--- config.mk ---
export PLATFORM = ihp-sg13g2
export DESIGN_NAME = spi_slave_tx_lanes
export DESIGN_NICKNAME = d
export VERILOG_FILES = /design/src/rtl/spi_slave_pkg.sv /design/src/rtl/spi_slave_tx_buf.sv /design/src/rtl/spi_slave_tx_lanes.sv
export SDC_FILE = /design/constraint.sdc
export NUM_CORES = 1
export LEC_CHECK = 0
export BUFFER_PORTS_ARGS = -buffer_cell sg13g2_buf_2
export CORE_MARGIN = 20
export CORE_UTILIZATION = 55
export DETAILED_ROUTE_END_ITERATION = 12
export PLACE_DENSITY_LB_ADDON = 0.15
export SLEW_MARGIN = 20
export SYNTH_ARGS = -nofsm -noshare
export SYNTH_HDL_FRONTEND = slang
export SYNTH_SLANG_ARGS = --single-unit
export TNS_END_PERCENT = 100
--- constraint.sdc ---
create_clock -name sclk -period 3.9 [get_ports sclk]
set_input_delay 1.17 -clock sclk [delete_from_list [all_inputs] [get_ports sclk]]
set_output_delay 1.17 -clock sclk [all_outputs]
set_load 0.05 [all_outputs]
--- src/rtl/spi_slave_pkg.sv ---
// Shared types and helpers for the SPI slave front end: lane-mode encoding
// and the mapping from a requested lane mode to the active lane count.
package spi_slave_pkg;

  typedef enum logic [1:0] {
    LANE_X1 = 2'b00,
    LANE_X2 = 2'b01,
    LANE_X4 = 2'b10
  } lane_mode_e;

  // Unsupported codes and modes wider than the physical pins fall back to x1.
  function automatic logic [2:0] lane_count(input lane_mode_e mode, input int lanes);
    logic [2:0] n;
    case (mode)
      LANE_X1: n = 3'd1;
      LANE_X2: n = 3'd2;
      LANE_X4: n = 3'd4;
      default: n = 3'd1;
    endcase
    if (int'(n) > lanes) begin
      n = 3'd1;
    end else begin
      n = n;
    end
    return n;
  endfunction

endpackage

--- src/rtl/spi_slave_tx_buf.sv ---
// One-entry valid/ready holding register used as the TX prefetch stage.
// A push and a pop in the same cycle replace the held word.
module spi_slave_tx_buf #(
  parameter int DATA_WIDTH = 32
) (
  input  logic                  clk,
  input  logic                  rst,
  input  logic [DATA_WIDTH-1:0] in_data,
  input  logic                  in_valid,
  output logic                  in_ready,
  output logic [DATA_WIDTH-1:0] out_data,
  output logic                  out_valid,
  input  logic                  out_ready
);

  logic                  full;
  logic [DATA_WIDTH-1:0] hold;

  assign in_ready  = ~full | out_ready;
  assign out_data  = hold;
  assign out_valid = full;

  // Holding register and occupancy flag.
  always_ff @(posedge clk) begin
    if (rst) begin
      full <= 1'b0;
      hold <= '0;
    end else if (in_valid && in_ready) begin
      full <= 1'b1;
      hold <= in_data;
    end else if (full && out_ready) begin
      full <= 1'b0;
    end else begin
      full <= full;
    end
  end

endmodule

--- src/rtl/spi_slave_tx_lanes.sv ---
// SPI slave transmitter over 1/2/4 lanes, MSB first, multi-word streaming.
// Define SPI_SLAVE_TX_PREFETCH_EN to add the one-word prefetch buffer.
module spi_slave_tx_lanes
  import spi_slave_pkg::*;
#(
  parameter int DATA_WIDTH = 32,
  parameter int LANES      = 4,
  parameter int CNT_WIDTH  = 8
) (
  input  logic                  sclk,
  input  logic                  cs,
  input  logic [1:0]            lane_mode,
  input  logic [CNT_WIDTH-1:0]  counter_in,
  input  logic                  counter_in_upd,
  input  logic [DATA_WIDTH-1:0] data,
  input  logic                  data_valid,
  output logic                  data_ready,
  output logic [LANES-1:0]      miso,
  output logic [LANES-1:0]      miso_oe,
  output logic                  done,
  output logic                  underrun
);

  localparam int WCW = $clog2(DATA_WIDTH);
  localparam logic [WCW-1:0] LAST_X1 = WCW'(DATA_WIDTH - 1);
  localparam logic [WCW-1:0] LAST_X2 = WCW'(DATA_WIDTH / 2 - 1);
  localparam logic [WCW-1:0] LAST_X4 = WCW'(DATA_WIDTH / 4 - 1);

  logic [DATA_WIDTH-1:0] sreg;
  logic [WCW-1:0]        wcnt;
  logic [CNT_WIDTH-1:0]  counter;
  logic [CNT_WIDTH-1:0]  target;
  logic                  running;
  logic [2:0]            k;

  logic                  ld;
  logic                  last_beat;
  logic [WCW-1:0]        wpb_last;
  logic [DATA_WIDTH-1:0] shifted;
  logic [DATA_WIDTH-1:0] load_word;
  logic                  underrun_set;
  logic                  buf_full;
  logic [DATA_WIDTH-1:0] buf_data;
  logic [3:0]            grp;
  logic [3:0]            mask;

  assign last_beat = running & (counter == target);
  assign ld        = counter_in_upd | (running & (wcnt == wpb_last) & ~last_beat);

`ifdef SPI_SLAVE_TX_PREFETCH_EN
  logic buf_in_valid;
  logic buf_in_ready;

  // A word arriving on a load edge with an empty buffer bypasses it.
  assign buf_in_valid = data_valid & ~(ld & ~buf_full);
  assign data_ready   = ~cs & buf_in_ready;

  spi_slave_tx_buf #(
    .DATA_WIDTH(DATA_WIDTH)
  ) u_buf (
    .clk      (sclk),
    .rst      (cs),
    .in_data  (data),
    .in_valid (buf_in_valid),
    .in_ready (buf_in_ready),
    .out_data (buf_data),
    .out_valid(buf_full),
    .out_ready(ld)
  );
`else
  assign buf_full   = 1'b0;
  assign buf_data   = '0;
  assign data_ready = ~cs & ld;
`endif

  // Per-lane-mode word length and shift step.
  always_comb begin
    wpb_last = LAST_X1;
    shifted  = sreg << 3'd1;
    case (k)
      3'd4: begin
        wpb_last = LAST_X4;
        shifted  = sreg << 3'd4;
      end
      3'd2: begin
        wpb_last = LAST_X2;
        shifted  = sreg << 3'd2;
      end
      default: begin
        wpb_last = LAST_X1;
        shifted  = sreg << 3'd1;
      end
    endcase
  end

  // Source select for the shift register on a load edge.
  always_comb begin
    load_word    = '0;
    underrun_set = 1'b0;
    if (buf_full) begin
      load_word = buf_data;
    end else if (data_valid) begin
      load_word = data;
    end else begin
      load_word    = '0;
      underrun_set = 1'b1;
    end
  end

  // Lane drive: top k bits of the shift register, inactive lanes held low.
  always_comb begin
    grp  = 4'b0000;
    mask = 4'b0001;
    case (k)
      3'd4: begin
        grp  = sreg[DATA_WIDTH-1 -: 4];
        mask = 4'b1111;
      end
      3'd2: begin
        grp  = {2'b00, sreg[DATA_WIDTH-1 -: 2]};
        mask = 4'b0011;
      end
      default: begin
        grp  = {3'b000, sreg[DATA_WIDTH-1]};
        mask = 4'b0001;
      end
    endcase
  end

  assign miso    = grp[LANES-1:0];
  assign miso_oe = running ? mask[LANES-1:0] : '0;

  // Beat counting, transfer control, shift register and underrun flag.
  always_ff @(posedge sclk) begin
    if (cs) begin
      sreg     <= '0;
      wcnt     <= '0;
      counter  <= '0;
      target   <= CNT_WIDTH'(8'd7);
      running  <= 1'b0;
      k        <= 3'd1;
      done     <= 1'b0;
      underrun <= 1'b0;
    end else begin
      if (counter_in_upd) begin
        target  <= counter_in;
        counter <= '0;
        running <= 1'b1;
        k       <= lane_count(lane_mode_e'(lane_mode), LANES);
        done    <= last_beat;
      end else if (last_beat) begin
        running <= 1'b0;
        counter <= '0;
        done    <= 1'b1;
      end else if (running) begin
        counter <= counter + CNT_WIDTH'(1'b1);
        done    <= 1'b0;
      end else begin
        done    <= 1'b0;
      end

      if (ld) begin
        sreg <= load_word;
        wcnt <= '0;
        if (underrun_set) begin
          underrun <= 1'b1;
        end else begin
          underrun <= underrun;
        end
      end else if (running) begin
        sreg <= shifted;
        wcnt <= wcnt + WCW'(1'b1);
      end else begin
        sreg <= sreg;
      end
    end
  end

endmodule
Yosys cells after proc, flatten, opt, wreduce, memory -nomap -nowiden
Cells that the tools add are included.
{"block": "word_totals", "ff_bits": 59, "latch_bits": 0, "ram_bits": 0, "mem_bits_ro": 0, "input_bits": 46, "out_inout_bits": 11, "word_cells": 46, "n_memories": 0}
{"block": "op_classes", "add_sub_neg": 2, "mul": 0, "div": 0, "order_cmp": 1, "n_eq_ne": 6, "n_shift": 0, "mux": 16, "n_bitwise": 8, "n_reduce_logical": 5}
{"cell": "2-to-1 mux 32 bit", "n": 3}
{"cell": "one-hot mux 32 bit (2 select lines)", "n": 1}
{"cell": "one-hot mux 4 bit (2 select lines)", "n": 2}
{"cell": "one-hot mux 5 bit (2 select lines)", "n": 1}
{"cell": "2-to-1 mux 3 bit", "n": 3}
{"cell": "adder 8 x 1 -> 8 bit (second input constant)", "n": 1}
{"cell": "equality test 8 bit", "n": 1}
{"cell": "one-hot mux 3 bit (2 select lines)", "n": 1}
{"cell": "adder 5 x 1 -> 5 bit (second input constant)", "n": 1}
{"cell": "equality test 5 bit", "n": 1}
{"cell": "bitwise AND 1 bit", "n": 4}
{"cell": "2-to-1 mux 1 bit", "n": 4}
{"cell": "2-to-1 mux 4 bit", "n": 1}
{"cell": "nonzero test 2 bit", "n": 2}
{"cell": "equality test 3 x 2 -> 1 bit (second input constant)", "n": 1}
{"cell": "equality test 3 bit (second input constant)", "n": 1}
{"cell": "greater-than comparator 3 bit (second input constant)", "n": 1}
{"cell": "NOT 1 bit", "n": 3}
{"cell": "OR reduction 3 bit", "n": 1}
{"cell": "equality test 2 x 1 -> 1 bit (second input constant)", "n": 1}
{"cell": "equality test 2 bit (second input constant)", "n": 1}
{"cell": "AND reduction 2 bit", "n": 1}
{"cell": "OR reduction 2 bit", "n": 1}
{"cell": "OR 1 bit", "n": 1}

Longest topological paths before layout
Gate-level depths: netlist (run 1).
{"block": "logic_depth", "word_depth": 7, "ltp_mapped": 8, "mapped_depth_nobuf": 5}

Worst setup path after synthesis (run 1)
No wires, ideal clock.
{"block": "synth_path", "kind": "input to output", "start": "in counter_in_upd", "end": "out data_ready", "t_arrival_ns": 2.046, "setup_slack_ns": 0.684, "cell_stages": 5, "path_buffers": 2, "cell_sequence": "buf_1 > inv_1 > and4_1 > buf_1 > nor3_1"}
{"block": "synth_between", "elab_chain_cells": 2}
{"element": "start, declared", "line_no": "spi_slave_tx_lanes.sv:14", "source": "input logic counter_in_upd,"}
{"element": "OR 1 bit", "line_no": "spi_slave_tx_lanes.sv:48", "source": "assign ld = counter_in_upd | (running & (wcnt == wpb_last) & ~last_beat);"}
{"element": "bitwise AND 1 bit", "line_no": "spi_slave_tx_lanes.sv:73", "source": "assign data_ready = ~cs & ld;"}
{"element": "end, declared", "line_no": "spi_slave_tx_lanes.sv:17", "source": "output logic data_ready,"}
No other way between the ends.

Worst setup path in the final report (run 1)
Ends and elaborated chain as after synthesis.

==> flow_metrics.env, run 1 <==
export IMPL_violations="max-fanout violations"
export IMPL_place_ws_ns=0.730
export IMPL_required_ns=2.73
export IMPL_diodes=0
export IMPL_finalSetupViolations=0
export IMPL_yosysTopAreaCellShare=0.389
export IMPL_cts_tree="built"
export IMPL_wl_per_cell_um=21.4
export IMPL_synth_area_leaders="dfrbpq_1, mux2_1, nor3_1, a221oi_1, nand2_1"
export IMPL_fin_area_um2=8710
export IMPL_final_nets=697
export IMPL_drv_fanout=1
export IMPL_die_x_um=156
export IMPL_status="finished, violations left"
export IMPL_gr_total_overflow=0
export IMPL_max_stage_delay_ns=0.18
export IMPL_synthFlopType="dfrbpq_1"
export IMPL_drv_slew=0
export IMPL_numCtsBuffers=17
export IMPL_cts_sinks=59
export IMPL_cp_max_fo=8
export IMPL_timing_final_crit_share=0.814
export IMPL_utilization=0.664
export IMPL_grt_pass1_wl_um=23100
export IMPL_syn_avg_cell_area_um2=14.5
export IMPL_tightest_slew_ns=0.296
export IMPL_syn_to_final_growth_pct=17.2
export IMPL_rsz0062_at_grt="false"
export IMPL_synth_most_common_cell="nor3_1"
export IMPL_dr_pass1_iters=4
export IMPL_initialDrtViolationCount=284
export IMPL_hpwl_um=11300
export IMPL_max_slew_margin=0.882
export IMPL_final_antenna_net_count=0
export IMPL_die_h_um=156
export IMPL_max_freq_ghz=0.315
export IMPL_drc_errors=0
export IMPL_core_area_um2=13100
export IMPL_critPathKind="input port to primary output"
export IMPL_worstSkewPairLatency_ns=0.33
export IMPL_synthCells=511
export IMPL_grt_start_max_net_pins=17
export IMPL_cts_resized=0
export IMPL_cp_end_kind="primary output"
export IMPL_ioPinCount=57
export IMPL_ys_seq_area_frac=0.389
export IMPL_rows=30
export IMPL_h_tree_depth=4
export IMPL_power_density_nw_per_um2=177
export IMPL_synth_distinct_cells=29
export IMPL_placedInstanceArea_um2=8290
export IMPL_start_util=0.566
export IMPL_nFillCells=727
export IMPL_crit_chain="buf_2 > buf_1 > inv_1 > and4_1 > nor3_1 > buf_2"
export IMPL_clk_pin_slew_ns=0.03
export IMPL_synth_top_cells_by_count="nor3_1, dfrbpq_1, nand2_1"
export IMPL_maxCapViolCount=0
export IMPL_hold_viol_final=0
export IMPL_portBuffers=56
export IMPL_cp_common_cell="buf_2"
export IMPL_startpoint_type="input port"
export IMPL_synth_top_area_cell="dfrbpq_1"
export IMPL_hold_buffers=0
export IMPL_nWellTaps=0
export IMPL_synth_seq_cells=59
export IMPL_fin_ws_ns=0.727
export IMPL_track_usage=0.0821
export IMPL_drive_gt1_frac=0.116
export IMPL_die_area_um2=24400
export IMPL_postCtsSetupRepairBufs=0
export IMPL_first_global_vias=3925
export IMPL_cts_buffer_depth=2
export IMPL_netlist_area_um2=7430
export IMPL_vias_per_cell=5.79
export IMPL_setup_tns_ns=0
export IMPL_place_congestion=0.524
export IMPL_period_minus_slack_ns=3.17
export IMPL_vias=3788
export IMPL_wl_um=14000
export IMPL_ir_worst_vdd_uv=3160
export IMPL_yosysWarningCount=1
export IMPL_antenna_found_initial=0
export IMPL_root_buffer="buf_4"
export IMPL_finClkSkew_ns=0.00439
export IMPL_critPathArrivalTime_ns=2.00
export IMPL_hold_class="flop to flop"
export IMPL_power_leakage_uw=0.306
export IMPL_cp_slowest_cell="buf_2"
==> per-stage QoR <==
stage | hold WS (ns) | cells | total power [uW]
after CTS | 0.298 | 654 | 1550
after global placement | 0.282 | 632 | 1040
after global routing | 0.321 | 654 | 1600
after floorplan | 0.294 | 569 | 1000
final | 0.295 | 654 | 1540
after detailed placement | 0.288 | 632 | 1050
==> kinds of logic after synthesis <==
group / synth area share
AND/OR/NAND/NOR: 0.272
AO/OA/AOI/OAI: 0.127
buffers and inverters: 0.0899
flip-flops: 0.389
multiplexers: 0.0781
XOR/XNOR: 0.0430
other: 0.000977
==> critical path, delay by kind of cell <==
kind	cells	cell delay [ns]
AND/OR/NAND/NOR	2	0.25
buffers and inverters	4	0.59
==> report_power, final <==
part | total (uW) | switching, uW | internal [uW]
combinational | 164 | 93.6 | 70.1
clock | 496 | 184 | 312
sequential | 878 | 21.6 | 856
total | 1540 | 299 | 1240
==> final timing paths <==
check,startpoint,end,slack [ns],cells past startpoint
setup / recovery,counter_in_upd,data_ready,0.73,6
hold / removal,underrun,underrun,0.29,2
setup reg to reg,k[1],sreg[14],2.07,9
hold reg to reg,underrun,underrun,0.29,2
==> per-layer routing <==
| layer | GRT usage | wire (um) |
|---|---|---|
| Metal3 | 0.128 | 6000 |
| Metal2 | 0.209 | 7470 |
| Metal4 | 0.000952 | 555 |
| Metal5 | 0 | 0 |
==> flip-flops by register name (all words and copies together) (netlist names) <==
name / flops
counter: 8
done: 1
k: 3
running: 1
sreg: 32
target: 8
underrun: 1
wcnt: 5
==> cells in the final DEF (no fill, tap or decap), types with 32 or more instances in the layout <==
cell type	count
nor3_1	60
dfrbpq_1	59
tiehi	59
nand2_1	56
buf_2	56
buf_1	55
nor2_1	50
inv_1	41
o21ai_1	35
mux2_1	32
==> area by class of cell <==
| cell class | count | area [um^2] | area share |
|---|---|---|---|
| Multi-Input combinational cell | 367 | 3860 | 0.444 |
| Sequential cell | 59 | 2890 | 0.332 |
| Timing Repair Buffer | 111 | 907 | 0.104 |
| Tie cell | 59 | 428 | 0.0492 |
| Clock buffer | 17 | 392 | 0.0450 |
| Inverter | 36 | 196 | 0.0225 |
| Clock inverter | 5 | 27.2 | 0.00313 |
No activity file was read; power rests on OpenSTA's default activity.
==> run 2: changes to the inputs <==
==> constraint.sdc (replaced) <==
create_clock -name sclk -period 3.3 [get_ports sclk]
set_input_delay 0.99 -clock sclk [delete_from_list [all_inputs] [get_ports sclk]]
set_output_delay 0.99 -clock sclk [all_outputs]
set_load 0.05 [all_outputs]
==> flow_metrics.env, run 2 (synthesis gave the netlist of run 1 again) <==
export IMPL_rr_startpoint="k[1]"
export IMPL_die_x_um=156
export IMPL_largest_reg_flops=32
export IMPL_utilization=0.664
export IMPL_crit_end="data_ready"
export IMPL_grt_pass1_wl_um=22700
export IMPL_core_area_um2=13100
export IMPL_postCtsSetupRepairBufs=0
export IMPL_cts_buffer_depth=2
export IMPL_cts_sinks=59
export IMPL_finalSetupViolations=0
export IMPL_initialDrtViolationCount=193
export IMPL_worstSkewPairLatency_ns=0.33
export IMPL_cp_max_fo=8
export IMPL_hold_ws_ns=0.293
export IMPL_wl_metal4_um=611
export IMPL_die_area_um2=24400
export IMPL_multiInputGateArea_um2=3860
export IMPL_hpwl_um=11100
export IMPL_fin_ws_ns=0.631
export IMPL_diodes=0
export IMPL_dr_pass1_iters=4
export IMPL_critPathKind="input port to primary output"
export IMPL_first_global_vias=3813
export IMPL_nWellTaps=0
export IMPL_drive_gt1_frac=0.116
export IMPL_regMostFlops="sreg"
export IMPL_rows=30
export IMPL_die_h_um=156
export IMPL_cp_end_kind="primary output"
export IMPL_place_congestion=0.521
export IMPL_hold_class="flop to flop"
export IMPL_violations="max-fanout violations"
export IMPL_clk_pin_slew_ns=0.03
export IMPL_vias=3791
export IMPL_portBuffers=56
export IMPL_tightest_slew_ns=0.362
export IMPL_critPathLaunch="counter_in_upd"
export IMPL_largestRegisters="sreg (32), counter (8), target (8)"
export IMPL_final_cell_mix="nor3_1, dfrbpq_1, tiehi"
export IMPL_rsz0062_at_grt="false"
export IMPL_nFillCells=687
export IMPL_ioPinCount=57
export IMPL_period_minus_slack_ns=2.67
export IMPL_wl_per_cell_um=21.2
export IMPL_power_leakage_uw=0.315
export IMPL_setup_tns_ns=0
export IMPL_max_freq_ghz=0.375
export IMPL_hold_buffers=0
export IMPL_r2r_end="sreg[12]"
export IMPL_final_nets=698
export IMPL_power_density_nw_per_um2=208
export IMPL_vias_per_cell=5.79
export IMPL_timing_final_crit_share=0.809
export IMPL_final_seq_area_um2=2890
export IMPL_metal3RoutedLength_um=5960
export IMPL_place_ws_ns=0.635
export IMPL_final_antenna_net_count=0
export IMPL_required_ns=2.31
export IMPL_root_buffer="buf_4"
export IMPL_status="finished, violations left"
export IMPL_drv_fanout=1
export IMPL_track_usage=0.0802
export IMPL_ir_worst_vdd_uv=7470
export IMPL_syn_to_final_growth_pct=17.3
export IMPL_layout_commonest_cell="nor3_1"
export IMPL_reg2reg_slack_ns=1.44
export IMPL_finClkSkew_ns=0.00492
export IMPL_start_util=0.566
export IMPL_wirelength_metal2_um=7290
export IMPL_max_slew_margin=0.856
export IMPL_h_tree_depth=4
export IMPL_grt_start_max_net_pins=17
export IMPL_critPathArrivalTime_ns=1.68
export IMPL_hold_viol_final=0
export IMPL_startpoint_type="input port"
export IMPL_antenna_found_initial=0
export IMPL_cts_resized=0
export IMPL_numCtsBuffers=17
export IMPL_maxCapViolCount=0
export IMPL_cts_tree="built"
export IMPL_r2r_worst_path_cells=7
export IMPL_gr_total_overflow=0
export IMPL_power_uw=1810
export IMPL_wl_um=13900
export IMPL_drv_slew=0
export IMPL_drc_errors=0
[run 2: final cells by class]
| class | instances | share of cell area |
|---|---|---|
| Clock buffer | 17 | 0.0450 |
| Tie cell | 59 | 0.0491 |
| Clock inverter | 5 | 0.00312 |
| Timing Repair Buffer | 112 | 0.105 |
| Multi-Input combinational cell | 367 | 0.444 |
| Inverter | 36 | 0.0225 |
| Sequential cell | 59 | 0.332 |
[run 2: power by group]
| part | switching (uW) | internal [uW] |
|---|---|---|
| registers | 25.7 | 1010 |
| clock network | 209 | 369 |
| logic | 111 | 83.1 |
| total | 345 | 1460 |
[run 2: critical path, cell delays in order]
cell,delay (ns)
buf_2,0.09
buf_1,0.14
a221oi_1,0.21
nor3_1,0.10
buf_2,0.15
[run 2: worst min-delay path by stage]
stage	to	from	cells after the start	slack, ns
floorplan	target[3]	target[3]	2	0.29
CTS	underrun	underrun	2	0.30
detailed placement	underrun	underrun	2	0.29
global route	underrun	underrun	2	0.32
finish	underrun	underrun	2	0.29
global placement	underrun	underrun	2	0.28
[run 2: per-stage QoR]
| stage | std cells | area (um^2) |
|---|---|---|
| after floorplan | 569 | 7850 |
| after global placement | 633 | 8290 |
| after detailed placement | 633 | 8290 |
| after CTS | 655 | 8710 |
| after global routing | 655 | 8710 |
| final | 655 | 8710 |
[run 2: metal layers]
| metal | share of wire | GRT usage | vias to the layer above |
|---|---|---|---|
| Metal2 | 0.53 | 0.203 | 1640 |
| Metal5 | 0.0015 | 0 | - |
| Metal1 | - | - | 2041 |
| Metal4 | 0.044 | 0 | 3 |
| Metal3 | 0.43 | 0.127 | 107 |
